[config.mk]
export PLATFORM = ihp-sg13g2
export DESIGN_NAME = npc_gen
export DESIGN_NICKNAME = d
export VERILOG_FILES = /design/src/rtl/mips_pkg.sv /design/src/rtl/npc_gen.sv
export SDC_FILE = /design/constraint.sdc
export NUM_CORES = 1
export LEC_CHECK = 0
export BUFFER_PORTS_ARGS = -buffer_cell sg13g2_buf_2
export CORE_MARGIN = 20
export CORE_UTILIZATION = 46
export CTS_CLUSTER_DIAMETER = 100
export DETAILED_ROUTE_END_ITERATION = 10
export PLACE_DENSITY = 0.91
export SYNTH_ARGS = -nofsm -noshare
export SYNTH_HDL_FRONTEND = slang
export SYNTH_SLANG_ARGS = --single-unit
[constraint.sdc]
create_clock -name clk -period 2.2 [get_ports clk]
set_input_delay 0.44 -clock clk [delete_from_list [all_inputs] [get_ports clk]]
set_output_delay 0.44 -clock clk [all_outputs]
set_load 0.01 [all_outputs]
[src/rtl/mips_pkg.sv]
// mips_pkg: shared MIPS pipeline constants and redirect kinds.
package mips_pkg;
    localparam logic [31:0] EXC_VECTOR = 32'h0000_4180;
    localparam logic [31:0] IM_BASE    = 32'h0000_3000;
    localparam logic [31:0] IM_LIMIT   = 32'h0000_6FFF;
    localparam logic [31:0] RESET_PC   = 32'h0000_3000;
    // Encoding order is the priority order, so kinds compare numerically.
    typedef enum logic [1:0] {NONE, BRANCH, ERET, EXC} redirect_kind_t;
endpackage

[src/rtl/npc_gen.sv]
// npc_gen: next-PC selection with a held redirect that survives fetch stalls.
module npc_gen
    import mips_pkg::*;
(
    input  logic        clk,
    input  logic        rst,
    input  logic [31:0] pc,
    input  logic        pc_en,
    input  logic        br_taken,
    input  logic [31:0] br_target,
    input  logic        jump,
    input  logic [31:0] jump_target,
    input  logic        eret_req,
    input  logic [31:0] epc,
    input  logic        exc_req,
    output logic [31:0] next_pc,
    output logic        redirect_pending,
    output logic        pc_fault
);
    typedef enum logic {IDLE, HOLD} state_t;
    state_t         state_q, state_d;
    logic [31:0]    held_tgt_q, held_tgt_d;
    redirect_kind_t held_kind_q, held_kind_d;
    redirect_kind_t fresh_kind;
    logic [31:0]    fresh_tgt;
    logic           take_fresh;
    always_comb begin
        fresh_kind = exc_req ? EXC : eret_req ? ERET : (jump || br_taken) ? BRANCH : NONE;
        fresh_tgt  = exc_req ? EXC_VECTOR : eret_req ? epc : jump ? jump_target : br_target;
        take_fresh = (state_q == IDLE) ? (fresh_kind != NONE) : (fresh_kind > held_kind_q);
        state_d     = state_q;
        held_tgt_d  = held_tgt_q;
        held_kind_d = held_kind_q;
        next_pc     = take_fresh ? fresh_tgt : (state_q == HOLD) ? held_tgt_q : pc + 32'd4;
        if (pc_en) begin
            state_d     = IDLE;
            held_kind_d = NONE;
        end else if (take_fresh) begin
            state_d     = HOLD;
            held_tgt_d  = fresh_tgt;
            held_kind_d = fresh_kind;
        end
    end
    always_ff @(posedge clk or negedge rst) begin
        if (!rst) begin
            state_q     <= IDLE;
            held_tgt_q  <= 32'd0;
            held_kind_q <= NONE;
        end else begin
            state_q     <= state_d;
            held_tgt_q  <= held_tgt_d;
            held_kind_q <= held_kind_d;
        end
    end
    assign redirect_pending = (state_q == HOLD);
    assign pc_fault = (next_pc[1:0] != 2'b00) || (next_pc < IM_BASE) || (next_pc > IM_LIMIT);
endmodule

[ihp-sg13g2_excerpts/config.mk]
# Some lines of ihp-sg13g2/config.mk
# A value set with ?= is a default, which the design's own settings replace.
export DONT_USE_CELLS += \
sg13g2_lgcp_1 \
sg13g2_sighold \
sg13g2_slgcp_1 \
sg13g2_dfrbp_2
export CORE_MARGIN ?= 17.5
export PLACE_DENSITY ?= 0.65
export MIN_ROUTING_LAYER    ?= Metal2
export MAX_ROUTING_LAYER    ?= Metal5
[ihp-sg13g2_excerpts/tech.lef]
# Some lines of ihp-sg13g2/lef/sg13g2_tech.lef
LAYER Metal2
  TYPE ROUTING ;
  DIRECTION VERTICAL ;
  PITCH 0.48 ;
  WIDTH 0.20 ;
END Metal2
LAYER Metal3
  TYPE ROUTING ;
  DIRECTION HORIZONTAL ;
  PITCH 0.42 ;
  WIDTH 0.20 ;
END Metal3
LAYER Metal4
  TYPE ROUTING ;
  DIRECTION VERTICAL ;
  PITCH 0.48 ;
  WIDTH 0.20 ;
END Metal4
LAYER Metal5
  TYPE ROUTING ;
  DIRECTION HORIZONTAL ;
  PITCH 0.42 ;
  WIDTH 0.20 ;
END Metal5
# Some lines of ihp-sg13g2/lef/sg13g2_stdcell.lef
SITE CoreSite
  CLASS CORE ;
  SIZE 0.48 BY 3.78 ;
END CoreSite
[ihp-sg13g2_excerpts/setRC.tcl]
# Some lines of ihp-sg13g2/setRC.tcl
# Resistance in kohm and capacitance in pF, per um of wire. Final timing uses extracted values instead.
set_layer_rc -layer Metal2 -resistance 2.53519E-03 -capacitance 1.69121E-04
set_layer_rc -layer Metal3 -resistance 1.54329E-03 -capacitance 1.82832E-04
set_layer_rc -layer Metal4 -resistance 6.31424E-04 -capacitance 1.66454E-04
set_layer_rc -layer Metal5 -resistance 6.84051E-04 -capacitance 8.57431E-05
set_wire_rc -signal -resistance 2.07259E-03 -capacitance 1.73072E-04
set_wire_rc -clock -resistance 2.48603E-03 -capacitance 1.44812E-04
[ihp-sg13g2_excerpts/cells.lib]
/* Excerpt of the cell library that the flow read, with its values unchanged. Cells: for some kinds
   of gate, the type with the most instances after synthesis (run 1). Some cells of the worst setup
   path after layout (run 1) are included. Some of that path's arcs have their delay table, with
   only the index points near the path's slews and loads. The other tables are samples, cut to their
   first index points. Other cells, attributes and tables are omitted. */
/* ihp-sg13g2/lib/sg13g2_stdcell_typ_1p20V_25C.lib */
library (sg13g2_stdcell_typ_1p20V_25C) {
  delay_model : table_lookup;
  capacitive_load_unit (1,pf);
  leakage_power_unit : "1pW";
  time_unit : "1ns";
  voltage_unit : "1V";
  input_threshold_pct_fall : 50;
  input_threshold_pct_rise : 50;
  nom_temperature : 25;
  nom_voltage : 1.2;
  output_threshold_pct_fall : 50;
  output_threshold_pct_rise : 50;
  slew_lower_threshold_pct_fall : 20;
  slew_lower_threshold_pct_rise : 20;
  slew_upper_threshold_pct_fall : 80;
  slew_upper_threshold_pct_rise : 80;
  operating_conditions (sg13g2_stdcell_typ_1p20V_25C) {
    process : 1;
    temperature : 25;
    voltage : 1.2;
  }
  power_lut_template (POWER_7x7ds1) {
    variable_1 : input_transition_time;
    variable_2 : total_output_net_capacitance;
  }
  lu_table_template (TIMING_DELAY_7x7ds1) {
    variable_1 : input_net_transition;
    variable_2 : total_output_net_capacitance;
  }
  cell (sg13g2_a21oi_1) {
    area : 9.072;
    cell_leakage_power : 114.477;
    pin (Y) {
      direction : "output";
      function : "!((A1*A2)+B1)";
    }
    pin (A1) {
      direction : "input";
      capacitance : 0.00301392;
      rise_capacitance : 0.00298592;
      fall_capacitance : 0.00304192;
    }
    pin (A2) {
      direction : "input";
      capacitance : 0.00304949;
      rise_capacitance : 0.00309582;
      fall_capacitance : 0.00300316;
    }
    pin (B1) {
      direction : "input";
      capacitance : 0.00287829;
      rise_capacitance : 0.0029488;
      fall_capacitance : 0.00280779;
    }
  }
  cell (sg13g2_and4_1) {
    area : 14.5152;
    pin (X) {
      direction : "output";
      function : "(A*B*C*D)";
      timing () {
        related_pin : "B";
        timing_sense : positive_unate;
        timing_type : combinational;
        cell_rise (TIMING_DELAY_7x7ds1) {
          index_1 ("0.0186, 0.0966, 0.174");
          index_2 ("0.001, 0.0234");
          values ( \
            "0.127583, 0.210797", \
            "0.157046, 0.240545", \
            "0.18056, 0.26552" \
          );
        }
      }
    }
    pin (A) {
      direction : "input";
      capacitance : 0.00236977;
      rise_capacitance : 0.0023564;
      fall_capacitance : 0.00238314;
    }
    pin (B) {
      direction : "input";
      capacitance : 0.00249579;
      rise_capacitance : 0.00253026;
      fall_capacitance : 0.00246131;
    }
    pin (C) {
      direction : "input";
      capacitance : 0.00249119;
      rise_capacitance : 0.00253497;
      fall_capacitance : 0.00244741;
    }
    pin (D) {
      direction : "input";
      capacitance : 0.00249915;
      rise_capacitance : 0.00255237;
      fall_capacitance : 0.00244592;
    }
  }
  cell (sg13g2_buf_2) {
    area : 9.072;
    pin (X) {
      direction : "output";
      function : "A";
      timing () {
        related_pin : "A";
        timing_sense : positive_unate;
        timing_type : combinational;
        cell_rise (TIMING_DELAY_7x7ds1) {
          index_1 ("0.0966, 0.174, 0.3294, 0.6408");
          index_2 ("0.001, 0.0468");
          values ( \
            "0.0935084, 0.164723", \
            "0.117733, 0.190429", \
            "0.152792, 0.229717", \
            "0.200937, 0.287749" \
          );
        }
      }
    }
    pin (A) {
      direction : "input";
      capacitance : 0.00261926;
      rise_capacitance : 0.002663;
      fall_capacitance : 0.00257552;
    }
  }
  cell (sg13g2_mux2_1) {
    area : 18.144;
    cell_leakage_power : 246.339;
    pin (X) {
      direction : "output";
      function : "(!S*A0)+(S*A1)";
      internal_power () {
        related_pin : "S";
        rise_power (POWER_7x7ds1) {
          index_1 ("0.0186, 0.0966");
          index_2 ("0.001, 0.0234, 0.039");
          values ( \
            "0.00907677, 0.00945737, 0.00948487", \
            "0.00898543, 0.00934673, 0.00940513" \
          );
        }
      }
    }
    pin (A0) {
      direction : "input";
      capacitance : 0.00278055;
      rise_capacitance : 0.00282301;
      fall_capacitance : 0.00273808;
    }
    pin (A1) {
      direction : "input";
      capacitance : 0.00288461;
      rise_capacitance : 0.0029269;
      fall_capacitance : 0.00284232;
    }
    pin (S) {
      direction : "input";
      capacitance : 0.00505031;
      rise_capacitance : 0.00509659;
      fall_capacitance : 0.00500403;
    }
  }
  cell (sg13g2_nand2_1) {
    area : 7.2576;
    cell_leakage_power : 81.2456;
    pin (Y) {
      direction : "output";
      function : "!(A*B)";
    }
    pin (A) {
      direction : "input";
      capacitance : 0.00288593;
      rise_capacitance : 0.00292764;
      fall_capacitance : 0.00284422;
    }
    pin (B) {
      direction : "input";
      capacitance : 0.00297812;
      rise_capacitance : 0.00309603;
      fall_capacitance : 0.0028602;
    }
  }
  cell (sg13g2_nand3_1) {
    area : 9.072;
    pin (Y) {
      direction : "output";
      function : "!(A*B*C)";
      timing () {
        related_pin : "C";
        timing_sense : negative_unate;
        timing_type : combinational;
        cell_fall (TIMING_DELAY_7x7ds1) {
          index_1 ("0.0186, 0.0966");
          index_2 ("0.001, 0.0234");
          values ( \
            "0.0571511, 0.192513", \
            "0.0828929, 0.223763" \
          );
        }
      }
    }
    pin (A) {
      direction : "input";
      capacitance : 0.00287977;
      rise_capacitance : 0.00291574;
      fall_capacitance : 0.0028438;
    }
    pin (B) {
      direction : "input";
      capacitance : 0.00300949;
      rise_capacitance : 0.00311491;
      fall_capacitance : 0.00290407;
    }
    pin (C) {
      direction : "input";
      capacitance : 0.00297917;
      rise_capacitance : 0.00310025;
      fall_capacitance : 0.00285809;
    }
  }
  cell (sg13g2_nor2_1) {
    area : 7.2576;
    cell_leakage_power : 82.9235;
    pin (Y) {
      direction : "output";
      function : "!(A+B)";
      internal_power () {
        related_pin : "B";
        rise_power (POWER_7x7ds1) {
          index_1 ("0.0186, 0.0966");
          index_2 ("0.001, 0.0234");
          values ( \
            "0.00214703, 0.00254861", \
            "0.00206685, 0.00230515" \
          );
        }
      }
    }
    pin (A) {
      direction : "input";
      capacitance : 0.00304068;
      rise_capacitance : 0.00301218;
      fall_capacitance : 0.00306918;
    }
    pin (B) {
      direction : "input";
      capacitance : 0.00291906;
      rise_capacitance : 0.00299277;
      fall_capacitance : 0.00284534;
    }
  }
  cell (sg13g2_nor4_2) {
    area : 21.7728;
    pin (Y) {
      direction : "output";
      function : "!(A+B+C+D)";
      timing () {
        related_pin : "C";
        timing_sense : negative_unate;
        timing_type : combinational;
        cell_rise (TIMING_DELAY_7x7ds1) {
          index_1 ("0.0186, 0.0966");
          index_2 ("0.001, 0.0468, 0.078");
          values ( \
            "0.0914896, 0.366506, 0.550948", \
            "0.115165, 0.392629, 0.577629" \
          );
        }
      }
    }
    pin (A) {
      direction : "input";
      capacitance : 0.00575888;
      rise_capacitance : 0.00569235;
      fall_capacitance : 0.0058254;
    }
    pin (B) {
      direction : "input";
      capacitance : 0.00571716;
      rise_capacitance : 0.00569981;
      fall_capacitance : 0.0057345;
    }
    pin (C) {
      direction : "input";
      capacitance : 0.00567206;
      rise_capacitance : 0.00570015;
      fall_capacitance : 0.00564397;
    }
    pin (D) {
      direction : "input";
      capacitance : 0.00553397;
      rise_capacitance : 0.00571868;
      fall_capacitance : 0.00534926;
    }
  }
  cell (sg13g2_o21ai_1) {
    area : 9.072;
    cell_leakage_power : 126.64;
    pin (Y) {
      direction : "output";
      function : "!((A1+A2)*B1)";
    }
    pin (A1) {
      direction : "input";
      capacitance : 0.00337155;
      rise_capacitance : 0.00346418;
      fall_capacitance : 0.00327892;
    }
    pin (A2) {
      direction : "input";
      capacitance : 0.0033406;
      rise_capacitance : 0.00352754;
      fall_capacitance : 0.00315366;
    }
    pin (B1) {
      direction : "input";
      capacitance : 0.00320963;
      rise_capacitance : 0.00329962;
      fall_capacitance : 0.00311964;
    }
  }
  cell (sg13g2_or4_1) {
    area : 14.5152;
    pin (X) {
      direction : "output";
      function : "(A+B+C+D)";
      timing () {
        related_pin : "D";
        timing_sense : positive_unate;
        timing_type : combinational;
        cell_fall (TIMING_DELAY_7x7ds1) {
          index_1 ("0.0966, 0.174");
          index_2 ("0.001, 0.0234");
          values ( \
            "0.166576, 0.253652", \
            "0.190548, 0.278023" \
          );
        }
      }
    }
    pin (A) {
      direction : "input";
      capacitance : 0.00258785;
      rise_capacitance : 0.00260102;
      fall_capacitance : 0.00257468;
    }
    pin (B) {
      direction : "input";
      capacitance : 0.00249715;
      rise_capacitance : 0.00253225;
      fall_capacitance : 0.00246206;
    }
    pin (C) {
      direction : "input";
      capacitance : 0.00246439;
      rise_capacitance : 0.00251537;
      fall_capacitance : 0.00241342;
    }
    pin (D) {
      direction : "input";
      capacitance : 0.00238229;
      rise_capacitance : 0.00248657;
      fall_capacitance : 0.00227801;
    }
  }
}
== Word-level counts from Yosys, hierarchy flattened ==
Cells that the tools add are included.

* Output and inout bits: 34
* Flip-flop bits (word level): 35
* Word-level logic and storage cells: 28
* Input bits: 135

* Add/sub/neg operators: 1
* Order comparisons: 3
* Multiplexer cells: 13
* Reduce and logical (&&, ||, !) cells: 7
* Bitwise gates (word level): 1

{| class="wikitable"
|+ Operators with widths
! cell !! number
|-
| 32-bit 2-to-1 mux || 5
|-
| 32-bit by 3-bit adder with 32-bit output, second input constant || 1
|-
| 32-bit by 15-bit greater-than comparator with 1-bit output, second input constant || 1
|-
| 32-bit by 14-bit less-than comparator with 1-bit output, second input constant || 1
|-
| 2-bit 2-to-1 mux || 4
|-
| 2-bit nonzero test || 3
|-
| 1-bit 2-to-1 mux || 4
|-
| 1-bit logical OR || 3
|-
| 2-bit greater-than comparator || 1
|-
| 2-bit AND reduction || 1
|-
| 1-bit NOT || 1
|}

== Longest topological paths before layout ==
Gate-level depths: netlist (run 1).

* Depth after elaboration: 10
* Mapped depth: 11
* Mapped depth without buffers: 8

== Worst setup path after synthesis (run 1) ==
No wires, ideal clock.

* Kind: input -> output
* From: in pc[5]
* To: out pc_fault
* Buffers on the path: 1
* Stages on the path: 9
* Path slack: -0.055 ns
* Required time: 1.760 ns
* Arrival: 1.815 ns
* Cell sequence: nand4_1 buf_4 nor4_2 nand3_1 xnor2_1 a221oi_1 and4_1 nand4_1 or4_1

* Longest elaborated chain between the ends: 6
* Elaborated cells on any way between the ends: 7
* Classes of those cells: 1 x add/sub; 2 x order compare; 2 x mux; 2 x reduce/logical

{| class="wikitable"
|+ RTL lines
! item !! line !! text
|-
| start, declared || npc_gen.sv:7 || <nowiki>input logic [31:0] pc,</nowiki>
|-
| 32-bit by 3-bit adder with 32-bit output * || npc_gen.sv:34 || <nowiki>next_pc = take_fresh ? fresh_tgt : (state_q == HOLD) ? held_tgt_q : pc + 32'd4;</nowiki>
|-
| 32-bit 2-to-1 mux * (2 in series) || npc_gen.sv:34 ||
|-
| 32-bit by 14-bit less-than comparator with 1-bit output || npc_gen.sv:56 || <nowiki>assign pc_fault = (next_pc[1:0] != 2'b00) || (next_pc < IM_BASE) || (next_pc > IM_LIMIT);</nowiki>
|-
| 1-bit logical OR || npc_gen.sv:56 ||
|-
| 1-bit logical OR * || npc_gen.sv:56 ||
|-
| end, declared || npc_gen.sv:18 || <nowiki>output logic pc_fault</nowiki>
|}

Mark *: on every way between the ends. The rest lies on a longest branch, timed or not.

== Worst setup path after layout (run 1) ==
* From: in pc[12]
* To: out pc_fault

Same word-level chain as after synthesis.

== The excerpt's cells in the synthesized netlist (run 1) ==
{| class="wikitable"
|+ Instances and area
! cell type !! number !! total area (um2)
|-
| mux2_1 || 60 || 1088.6
|-
| nor2_1 || 59 || 428.2
|-
| nand2_1 || 49 || 355.6
|-
| a21oi_1 || 42 || 381.0
|-
| o21ai_1 || 39 || 353.8
|-
| buf_2 || 12 || 108.9
|-
| nand3_1 || 10 || 90.7
|-
| and4_1 || 5 || 72.6
|-
| nor4_2 || 3 || 65.3
|-
| or4_1 || 2 || 29.0
|-
| other types (20) || 197 || 3402.0
|-
| total || 478 || 6375.8
|}

== Cell delays on the worst setup path of the routed design (run 1) ==
With extracted wires. A load is pins plus wire; the timer also models wire resistance, so a delay can differ from the table's value at that load.

* Kind: input -> output
* Arrival at the input port: 0.4400 ns

{| class="wikitable"
|+ Arc by arc
! cell type !! timing arc !! edges !! wire delay to the input (ns) !! input slew (ns) !! fanout !! load capacitance (pF) !! arc delay (ns)
|-
| buf_16 || A->X || rise->rise || 0.0003 || 0.0006 || 2 || 0.0110 || 0.0493
|-
| nand3_1 || C->Y || rise->fall || 0.0002 || 0.0160 || 2 || 0.0092 || 0.1059
|-
| buf_1 || A->X || fall->fall || 0.0001 || 0.0958 || 1 || 0.0114 || 0.1114
|-
| nor4_2 || C->Y || fall->rise || 0.0002 || 0.0456 || 4 || 0.0189 || 0.2073
|-
| buf_2 || A->X || rise->rise || 0.0002 || 0.2133 || 2 || 0.0102 || 0.1414
|-
| nand4_1 || A->Y || rise->fall || 0.0001 || 0.0398 || 1 || 0.0090 || 0.1292
|-
| xnor2_1 || B->Y || fall->fall || 0.0001 || 0.1338 || 1 || 0.0047 || 0.1297
|-
| a221oi_1 || B2->Y || fall->rise || 0.0000 || 0.0500 || 2 || 0.0078 || 0.1800
|-
| and4_1 || B->X || rise->rise || 0.0001 || 0.1623 || 1 || 0.0069 || 0.1992
|-
| nand4_1 || A->Y || rise->fall || 0.0001 || 0.0545 || 1 || 0.0116 || 0.1550
|-
| or4_1 || D->X || fall->fall || 0.0002 || 0.1649 || 1 || 0.0047 || 0.2020
|-
| buf_2 || A->X || fall->fall || 0.0000 || 0.0477 || 1 || 0.0179 || 0.0972
|}

* Arrival: 2.1499 ns
* Required time: 1.7600 ns
* Path slack: -0.3899 ns

==> results of run 1 <==
==> power by group <==
group / internal (W) / switching, W
logic: 0.000341 / 0.000311
registers: 0.000960 / 0.0000314
clock network: 0.000157 / 0.000171
total: 0.00146 / 0.000513
==> metrics by stage <==
stage | utilization [%] | setup TNS [ns] | total power, W
after floorplan | - | -0.0265 | 0.00130
after global placement | 66.4 | -0.466 | 0.00157
after detailed placement | 66.4 | -1.21 | 0.00160
after CTS | 69.5 | -0.408 | 0.00193
after global routing | 71.0 | -1.49 | 0.00205
final | 71.0 | -0.824 | 0.00197
==> logic make-up after synthesis <==
family | Yosys count | share of synthesized area (%)
and+or+nand+nor | 217 | 30.2
AOI/OAI and AO/OA | 94 | 14.3
muxes | 60 | 17.1
buffers and inverters | 48 | 6.09
DFF | 35 | 26.9
xor gates and xnor gates | 24 | 5.46
==> cells in the final DEF (no fill, tap or decap) <==
cell and instances:
and2_2 1, a221oi_1 8, a21oi_1 41, xnor2_1 12, nor3_1 11, or2_1 2
o21ai_1 39, nor4_2 3, nand2_1 47, or4_1 2, and4_1 5, and3_1 11
xor2_1 12, buf_4 18, buf_2 176, nand2_2 3, a22oi_1 1, or3_1 1
inv_2 2, nand3_1 10, buf_1 134, buf_8 15, nor2_2 6, a21oi_2 1
nor2b_1 9, nand2b_1 28, nor2_1 53, dfrbpq_1 35, inv_1 14, and2_1 9
a21o_1 4, nor4_1 3, nand4_1 13, buf_16 3, mux2_1 60
==> metal layers <==
metal   vias up  wire length, µm  global-route usage [%]
Metal5        -               65                       0
Metal4       10             2500                    1.83
Metal3      376             8180                    15.6
Metal2     2183            11400                    31.2
Metal1     2313                -                       -
==> registers in the layout (all words and copies together), names as in the netlist <==
name / flops
held_tgt_q: 32
held_kind_q: 2
redirect_pending: 1
==> how the worst max path moves through the flow <==
stage,from,end,slack (ns),depth (start not counted)
floorplan,pc[5],pc_fault,-0.03,9
global placement,pc[5],pc_fault,-0.23,12
detailed placement,pc[11],pc_fault,-0.40,11
CTS,pc[5],pc_fault,-0.29,11
global route,pc[12],pc_fault,-0.47,12
finish,pc[12],pc_fault,-0.39,12
==> critical path: cells and delay by family <==
kind | cells | cell delay [ns]
AND/OR/NAND/NOR | 6 | 1.00
XOR/XNOR | 1 | 0.13
buffers and inverters | 4 | 0.40
AO/OA/AOI/OAI | 1 | 0.18
==> timing repair <==
action | in CTS | in global routing
endpoints found under the setup margin | 13 | 22
setup buffers | 12 | 5
gates resized for setup | 17 | 30
hold endpoints to repair | 0 | 0
pin swaps | 17 | 17
==> final cells by class <==
class	instances	area, µm²	share of cell area [%]
repair buffers	337	3190	33.8
inverters	11	63.5	0.673
clock buffers	9	131	1.38
flip-flops and latches	35	1710	18.2
clock inverters	5	27.2	0.288
multi-input cells	395	4310	45.7
==> results.md, run 1 <==
- Fraction of final layout cells sized beyond drive strength 1: 28.8%
- Vias per cell: 6.16
- Half-perimeter wire length after placement: 18.1 mm
- Least setup slack across all paths after layout: -0.390 ns
- Post-synth top cells: mux2_1 (60), nor2_1 (59), nand2_1 (49)
- Maximum operating frequency: 386 MHz
- NumNets Final: 924
- DR pass1 iterations: 5
- Leak: 325 nW
- Total die area: 24900 µm²
- Worst hold path cell count: 2
- Clock buffers created by TritonCTS: 9
- Residual overflow from global routing: 0
- Fill cell count: 577
- Register bit total from synthesis: 35
- Post-synthesis sequential area ratio: 26.9%
- Fin cells: 792
- Initial Utilization: 48.0%
- Worst-Margin Slew: 0.259 ns
- Post-place instance area: 8830 µm²
- Cell with the biggest individual delay on the critical path: nor4_2
- Wire length reported by the detailed router: 22.1 mm
- Layout area overhead: 48.0%
- Final hold violation count: 0
- Register-to-Register Setup Slack: 0.54 ns
- Chip Height: 158 µm
- Setup violators final: 6
- Leading post-synthesis cells by cell area: dfrbpq_1 (27%), mux2_1 (17%), nor2_1 (6.7%), a21oi_1 (6.0%), nand2_1 (5.6%)
- Cell taking the most area after synthesis: dfrbpq_1
- Reg-to-reg endpoint: held_tgt_q[24]
- Mapped Avg Cell Area: 13.3 µm²
- Critical path required time: 1.76 ns
- Global-route usage over all layers: 11.7%
- Post-Syn Instances: 478
- First-pass GRT wire length: 32.1 mm
- Combined area of all synthesized cells: 6380 µm²
- Clock Pin Slew Worst Setup and Hold Paths: 0.04 ns
- Vias in the first global route: 4692
- Hold slack: 0.287 ns
- Setup repair after global routing missed its margin: true
- Antenna violations before repair: 0
- Place WS: -0.396 ns
- Number of cells on the worst reg-to-reg path: 9
- Reg-to-reg startpoint: redirect_pending
- Setup Skew: 0.0118 ns
- Average wire per standard cell: 27.9 µm
- Largest buffer count on any clock path: 2
- Max-fanout violation count: 0
- Unique masters post-synth: 30
- Top cell type's share of synthesized area: 26.9%
- Skew-Pair Late Insertion Delay: 0.24 ns
- Final non-filler cell area: 9430 µm²
- Largest incremental delay on the critical path: 0.21 ns
- Maximum number of pins on one net before global-route repair: 9
- Clock Tree Root: buf_4
- Type of the worst setup path: in -> out
- Worst-case hold path end point: held_tgt_q[16]
- Most used DFF post-synth: dfrbpq_1
- Number of design-rule violations left by the first detailed-router iteration: 391
- Power per cell area: 209 nW/µm²
- Post-layout min period: 2.59 ns
- # placed instances: 764
- Number of placed I/O pins: 169
- Diode count: 0
- Placer's final routability congestion estimate: 0.602
- Final Slew Violations: 0
- DRC violation count after routing: 0
- Count of warnings emitted by yosys: 1
- Violated checks: negative setup slack
- DIE WIDTH: 158 µm
- Post-route fraction of the period consumed by the critical path: 118%
- Clk sinks: 35
- Cells along the critical path: buf_16 -> nand3_1 -> buf_1 -> nor4_2 -> buf_2 -> nand4_1 -> xnor2_1 -> a221oi_1 -> and4_1 -> nand4_1 -> or4_1 -> buf_2
- Class of the tightest hold or removal check: reg -> reg
- Post-Syn Nets: 613
- Element type at the critical path end: output pin
- CTS HTree Levels: 3
- Critical-path maximum fanout: 4
- Maximum resistive drop on vdd: 5.96 mV
- Launch point of the worst hold path: held_tgt_q[16]
- Post-route ant nets: 0
- CTS tree: built
- Hold buffer count at cts: 0
- Number of well taps: 0
- Remaining max-slew budget at the tightest pin: 89.7%
- Core ar.: 13300 µm²
- Most common cell in the synthesized netlist: mux2_1
- Number of max-capacitance violations reported: 0
- Critical path startpoint category: input pin
- Arrival time of the worst setup path: 2.15 ns
- Port Buffer Count: 168
- Run status: finished with violations
- Number of core rows: 30
- Routed via count: 4882
Note: power is estimated with default switching activity, not from simulation.
==> run 2, diff against run 1 <==
--- a/config.mk
+++ b/config.mk
@@ -7,10 +7,10 @@
 export LEC_CHECK = 0
 export BUFFER_PORTS_ARGS = -buffer_cell sg13g2_buf_2
 export CORE_MARGIN = 20
-export CORE_UTILIZATION = 46
+export CORE_UTILIZATION = 51
 export CTS_CLUSTER_DIAMETER = 100
 export DETAILED_ROUTE_END_ITERATION = 10
-export PLACE_DENSITY = 0.91
+export PLACE_DENSITY = 0.95
 export SYNTH_ARGS = -nofsm -noshare
 export SYNTH_HDL_FRONTEND = slang
 export SYNTH_SLANG_ARGS = --single-unit
==> constraint.sdc (replaced) <==
create_clock -name clk -period 2.7 [get_ports clk]
set_input_delay 0.54 -clock clk [delete_from_list [all_inputs] [get_ports clk]]
set_output_delay 0.54 -clock clk [all_outputs]
set_load 0.005 [all_outputs]
==> results.md, run 2 (synthesis gave the netlist of run 1 again) <==
- Vias in the first global route: 4282
- Final hold violation count: 0
- Clock Tree Root: buf_4
- Reg-to-reg endpoint: held_tgt_q[8]
- Class of the tightest hold or removal check: reg -> reg
- Placer's final routability congestion estimate: 0.602
- Reg-to-reg startpoint: redirect_pending
- Average wire per standard cell: 29.5 µm
- Setup repair after global routing missed its margin: true
- Clock buffers created by TritonCTS: 9
- CTS tree: built
- CTS HTree Levels: 3
- Residual overflow from global routing: 0
- Vias per cell: 6.40
- Clk sinks: 35
- Leak: 273 nW
- # placed instances: 677
- Setup Skew: 0.0106 ns
- Routed Metal2 length: 10.3 mm
- Launch point of the critical path: pc[11]
- DR pass1 iterations: 5
- Antenna violations before repair: 0
- Half-perimeter wire length after placement: 17.2 mm
- Arrival time of the worst setup path: 2.18 ns
- Register containing the most flip-flops in the final layout: held_tgt_q
- Seq pwr share: 52.6%
- Number of well taps: 0
- Maximum resistive drop on vdd: 2.94 mV
- Register-to-Register Setup Slack: 0.96 ns
- Critical path required time: 2.16 ns
- Number of max-capacitance violations reported: 0
- Critical-path maximum fanout: 4
- Routed via count: 4524
- Max-fanout violation count: 0
- Total die area: 23000 µm²
- Cells along the critical path: buf_2 -> nand3_1 -> buf_4 -> nor4_2 -> buf_2 -> buf_1 -> and4_1 -> xor2_1 -> a221oi_1 -> and4_1 -> nand4_1 -> or4_1 -> buf_2
- First-pass GRT wire length: 30.3 mm
- Commonest non-fill, non-tap cell in the layout: buf_2
- Maximum number of pins on one net before global-route repair: 9
- Skew-Pair Late Insertion Delay: 0.23 ns
- Port Buffer Count: 168
- DIE WIDTH: 152 µm
- Post-route ant nets: 0
- Internal portion of total power: 0.00114 W
- Layout area overhead: 32.2%
- Clock Pin Slew Worst Setup and Hold Paths: 0.04 ns
- Largest incremental delay on the critical path: 0.20 ns
- Initial Utilization: 54.1%
- Post-route fraction of the period consumed by the critical path: 101%
- Setup crit end: pc_fault
- Global-route usage over all layers: 11.7%
- Post-layout min period: 2.72 ns
- Element type at the critical path end: output pin
- Largest buffer count on any clock path: 2
- Worst path buffer plus inverter count: 5
- Worst-Margin Slew: 0.405 ns
- Fin cells: 707
- Number of stages on the worst setup path: 13
- Metal3 routed WL: 8.36 mm
- Routed wire length on Metal4: 2.12 mm
- Post-route total power: 0.00154 W
- Wire length reported by the detailed router: 20.8 mm
- Worst path most repeated cell: buf_2
- NumNets Final: 839
- Combinational share of power: 30.0%
- Least setup slack across all paths after layout: -0.0174 ns
- Chip Height: 152 µm
- Violated checks: negative setup slack
- Core ar.: 11800 µm²
- Flip-flop count of the largest register after layout: 32
- Remaining max-slew budget at the tightest pin: 83.8%
- Fill cell count: 539
- Number of cells on the worst reg-to-reg path: 10
- Type of the worst setup path: in -> out
- Critical path startpoint category: input pin
- Maximum operating frequency: 368 MHz
- Core utilization of the finished layout: 71.5%
- Leading cell types in the layout, fill and taps excluded: buf_2 (180), buf_1 (67), mux2_1 (60)
- Cell family with most CP delay: simple AND/OR/NAND/NOR gates
- Run status: finished with violations
- Net Sw Frac: 25.7%
- DRC violation count after routing: 0
- Power per cell area: 182 nW/µm²
- Cell with the biggest individual delay on the critical path: a221oi_1
- Number of core rows: 28
- Clock share of power: 17.3%
- Diode count: 0
- Number of placed I/O pins: 169
- Fraction of final layout cells sized beyond drive strength 1: 28.3%
- Setup violators final: 1
- Final Slew Violations: 0
- Switching power total: 0.000395 W
- Number of design-rule violations left by the first detailed-router iteration: 387
run 2: cell types whose count changed in the layout (fill, tap and decap cells not counted), sizes merged:
cell  before  now
buf      346  261
run 2: final cells by class:
| type | instances | area (µm²) | area share (%) |
|---|---|---|---|
| inverters | 11 | 59.9 | 0.710 |
| multi-input cells | 395 | 4280 | 50.8 |
| clock inverters | 5 | 27.2 | 0.323 |
| repair buffers | 252 | 2220 | 26.3 |
| flip-flops and latches | 35 | 1710 | 20.3 |
| clock buffers | 9 | 131 | 1.55 |
run 2: repair_timing:
item / CTS / global route
hold buffers: 0 / 0
endpoints found under the hold margin: 0 / 0
setup buffers: 4 / 12
gates resized for setup: 2 / 5
pin swaps: 6 / 9
endpoints found under the setup margin: 5 / 9
run 2: worst register-to-register path, delay by kind of cell (launching register included):
family | cells | stage delay (ns)
flops | 1 | 0.19
simple gates | 4 | 0.57
compound gates | 2 | 0.20
buf+inv | 4 | 0.67
run 2: metal layers:
layer / track usage (%) / part of all wire (%) / up-vias
Metal3: 16.3 / 40 / 318
Metal4: 1.04 / 10 / 7
Metal2: 31.3 / 49 / 2055
Metal1: - / - / 2144
Metal5: 0 / 0.31 / -
run 2: power by group through the flow:
stage                     logic, W  registers, W  clock network, W
after floorplan           0.000246      0.000805                 0
after CTS                 0.000444      0.000808          0.000264
after global placement    0.000420      0.000811                 0
final                     0.000462      0.000810          0.000266
after global routing      0.000495      0.000813          0.000285
after detailed placement  0.000438      0.000816                 0
run 2: worst min-delay path by stage:
| stage | start | endpoint | depth (start not counted) |
|---|---|---|---|
| 5_1_grt | held_tgt_q[16] | held_tgt_q[16] | 2 |
| 3_5_place_dp | held_tgt_q[16] | held_tgt_q[16] | 2 |
| 3_3_place_gp | held_tgt_q[26] | held_tgt_q[26] | 2 |
| 6_report | held_tgt_q[16] | held_tgt_q[16] | 2 |
| 4_1_cts | held_tgt_q[16] | held_tgt_q[16] | 2 |
| 2_1_floorplan | held_tgt_q[16] | held_tgt_q[16] | 2 |
run 2: through the flow:
stage,instance area (µm²),hold WS (ns),setup TNS [ns],worst slack [ns]
after global routing,8430,0.316,-0.0935,-0.0859
after CTS,8310,0.292,0,0.0123
final,8430,0.301,-0.0174,-0.0174
after floorplan,6380,0.260,0,0.265
after global placement,8110,0.272,-0.00639,-0.00639
after detailed placement,8120,0.278,-0.188,-0.0539
==> run 3, diff against run 2 <==
--- a/config.mk
+++ b/config.mk
@@ -11,6 +11,7 @@
 export CTS_CLUSTER_DIAMETER = 100
 export DETAILED_ROUTE_END_ITERATION = 10
 export PLACE_DENSITY = 0.95
+export SKIP_CTS_REPAIR_TIMING = 1
 export SYNTH_ARGS = -nofsm -noshare
 export SYNTH_HDL_FRONTEND = slang
 export SYNTH_SLANG_ARGS = --single-unit
==> constraint.sdc (replaced) <==
create_clock -name clk -period 2.7 [get_ports clk]
set_input_delay 0.135 -clock clk [delete_from_list [all_inputs] [get_ports clk]]
set_output_delay 0.135 -clock clk [all_outputs]
set_load 0.005 [all_outputs]
==> results.md, run 3 (synthesis gave the netlist of run 1 again) <==
- Run status: finished clean
- Routed wire length on Metal4: 1.71 mm
- First-pass GRT wire length: 29.2 mm
- Setup repair after global routing missed its margin: false
- Worst hold path cell count: 2
- Maximum operating frequency: 432 MHz
- DR pass1 iterations: 4
- Critical path startpoint category: flop
- Fill cell count: 577
- CTS tree: built
- Number of placed I/O pins: 169
- Clock Pin Slew Worst Setup and Hold Paths: 0.04 ns
- Wire length reported by the detailed router: 19.5 mm
- CTS HTree Levels: 3
- Vias in the first global route: 4144
- Routed Metal2 length: 9.78 mm
- Half-perimeter wire length after placement: 16.8 mm
- Port Buffer Count: 168
- Leak: 286 nW
- Post-route ant nets: 0
- Global-route usage over all layers: 11.2%
- Least setup slack across all paths after layout: 0.383 ns
- GRT busiest layer: Metal2
- Clock Tree Root: buf_4
- Worst-case hold path end point: held_kind_q[0]
- Fin Setup TNS: 0 ns
- Final hold violation count: 0
- Diode count: 0
- Setup Skew: 0.00562 ns
- Residual overflow from global routing: 0
- Total die area: 23000 µm²
- Register-to-Register Setup Slack: 0.98 ns
- Metal2 track utilization from global routing: 29.2%
- Number of max-capacitance violations reported: 0
- Critical-path maximum fanout: 8
- Maximum resistive drop on vdd: 2.69 mV
- Largest buffer count on any clock path: 2
- Fraction of final layout cells sized beyond drive strength 1: 27.0%
- Final Slew Violations: 0
- Flip-flop count of the largest register after layout: 32
- Chip Height: 152 µm
- Global Route Metal3 Usage: 16.5%
- Max-fanout violation count: 0
- Skew-Pair Late Insertion Delay: 0.23 ns
- Core utilization of the finished layout: 68.5%
- GR Util Metal4: 0.885%
- Critical path required time: 2.57 ns
- Setup violators final: 0
- Average wire per standard cell: 29.0 µm
- Maximum number of pins on one net before global-route repair: 9
- Switching power total: 0.000376 W
- Combinational share of power: 28.8%
- Arrival time of the worst setup path: 2.18 ns
- NumNets Final: 803
- Seq pwr share: 53.7%
- Post-layout min period: 2.32 ns
- Antenna violations before repair: 0
- Number of well taps: 0
- Clock buffers created by TritonCTS: 9
- Number of design-rule violations left by the first detailed-router iteration: 315
- Layout area overhead: 26.7%
- DRC violation count after routing: 0
- Initial Utilization: 54.1%
- Net Sw Frac: 25.0%
- Leading cell types in the layout, fill and taps excluded: buf_2 (168), mux2_1 (60), nor2_1 (59)
- Reg-to-reg startpoint: redirect_pending
- Number of core rows: 28
- Launch point of the worst hold path: pc_en
- Power per cell area: 186 nW/µm²
- Clock share of power: 17.5%
- Routed via count: 4255
- Remaining max-slew budget at the tightest pin: 82.8%
- Type of the worst setup path: reg -> out
- Area of the multi-input gates: 4270 µm²
- Vias per cell: 6.34
- Clk sinks: 35
- Metal3 routed WL: 7.92 mm
- Post-place instance area: 7920 µm²
- Sequential cell area in the final layout: 1710 µm²
- Class of the tightest hold or removal check: in -> reg
- Number of cells on the worst reg-to-reg path: 6
- Worst-Margin Slew: 0.432 ns
- Internal portion of total power: 0.00113 W
- Element type at the critical path end: output pin
- Post-route fraction of the period consumed by the critical path: 85.8%
- Placer's final routability congestion estimate: 0.606
- Register containing the most flip-flops in the final layout: held_tgt_q
- Reg-to-reg endpoint: held_tgt_q[6]
- DIE WIDTH: 152 µm
- Final non-filler cell area: 8080 µm²
- Core ar.: 11800 µm²
- Commonest non-fill, non-tap cell in the layout: buf_2
- Place WS: 0.559 ns
==> run 3: cell count changes in the layout (fill, tap and decap cells not counted), sizes merged <==
cell	before	now
buf	261	225
==> run 3: critical path: stages (launching register included) <==
cell,delay (ns)
dfrbpq_1,0.20
and2_1,0.08
o21ai_1,0.23
and2_1,0.24
buf_1,0.15
buf_1,0.18
buf_1,0.18
nor3_1,0.07
a221oi_1,0.18
xor2_1,0.13
or4_1,0.23
buf_2,0.09
==> run 3: worst max-delay path by stage <==
| stage | from | to | slack, ns | cells after the start |
|---|---|---|---|---|
| after floorplan | pc[5] | pc_fault | 1.07 | 9 |
| after global placement | jump | pc_fault | 0.65 | 13 |
| after detailed placement | jump | next_pc[8] | 0.56 | 12 |
| after CTS | redirect_pending | pc_fault | 0.44 | 11 |
| after global routing | held_kind_q[0] | pc_fault | 0.29 | 11 |
| final | redirect_pending | pc_fault | 0.38 | 11 |
==> run 3: power by group through the flow <==
stage / clock, W / combinational (W) / sequential, W
after CTS: 0.000268 / 0.000428 / 0.000806
after global placement: 0 / 0.000408 / 0.000810
after detailed placement: 0 / 0.000425 / 0.000814
after floorplan: 0 / 0.000246 / 0.000805
after global routing: 0.000290 / 0.000468 / 0.000811
final: 0.000263 / 0.000433 / 0.000807
==> run 3: final cells by class <==
cell class              instances  share of cell area (%)
clock buffers                   9                    1.62
clock inverters                 5                   0.337
inverters                      11                   0.741
multi-input cells             395                    52.9
flip-flops and latches         35                    21.2
repair buffers                216                    23.2
==> run 3: metal layers <==
metal,share of wire [%],vias to the layer above
Metal5,0.42,-
Metal4,8.8,11
Metal3,41,255
Metal2,50,1924
Metal1,-,2065
==> run 3: metrics by stage <==
| step | cells | hold slack, ns | total power, W |
|---|---|---|---|
| 2_1_floorplan | 478 | 0.188 | 0.00105 |
| 3_3_place_gp | 657 | 0.272 | 0.00122 |
| 3_5_place_dp | 657 | 0.279 | 0.00124 |
| 4_1_cts | 671 | 0.0414 | 0.00150 |
| 5_1_grt | 671 | 0.0303 | 0.00157 |
| 6_report | 671 | 0.0546 | 0.00150 |
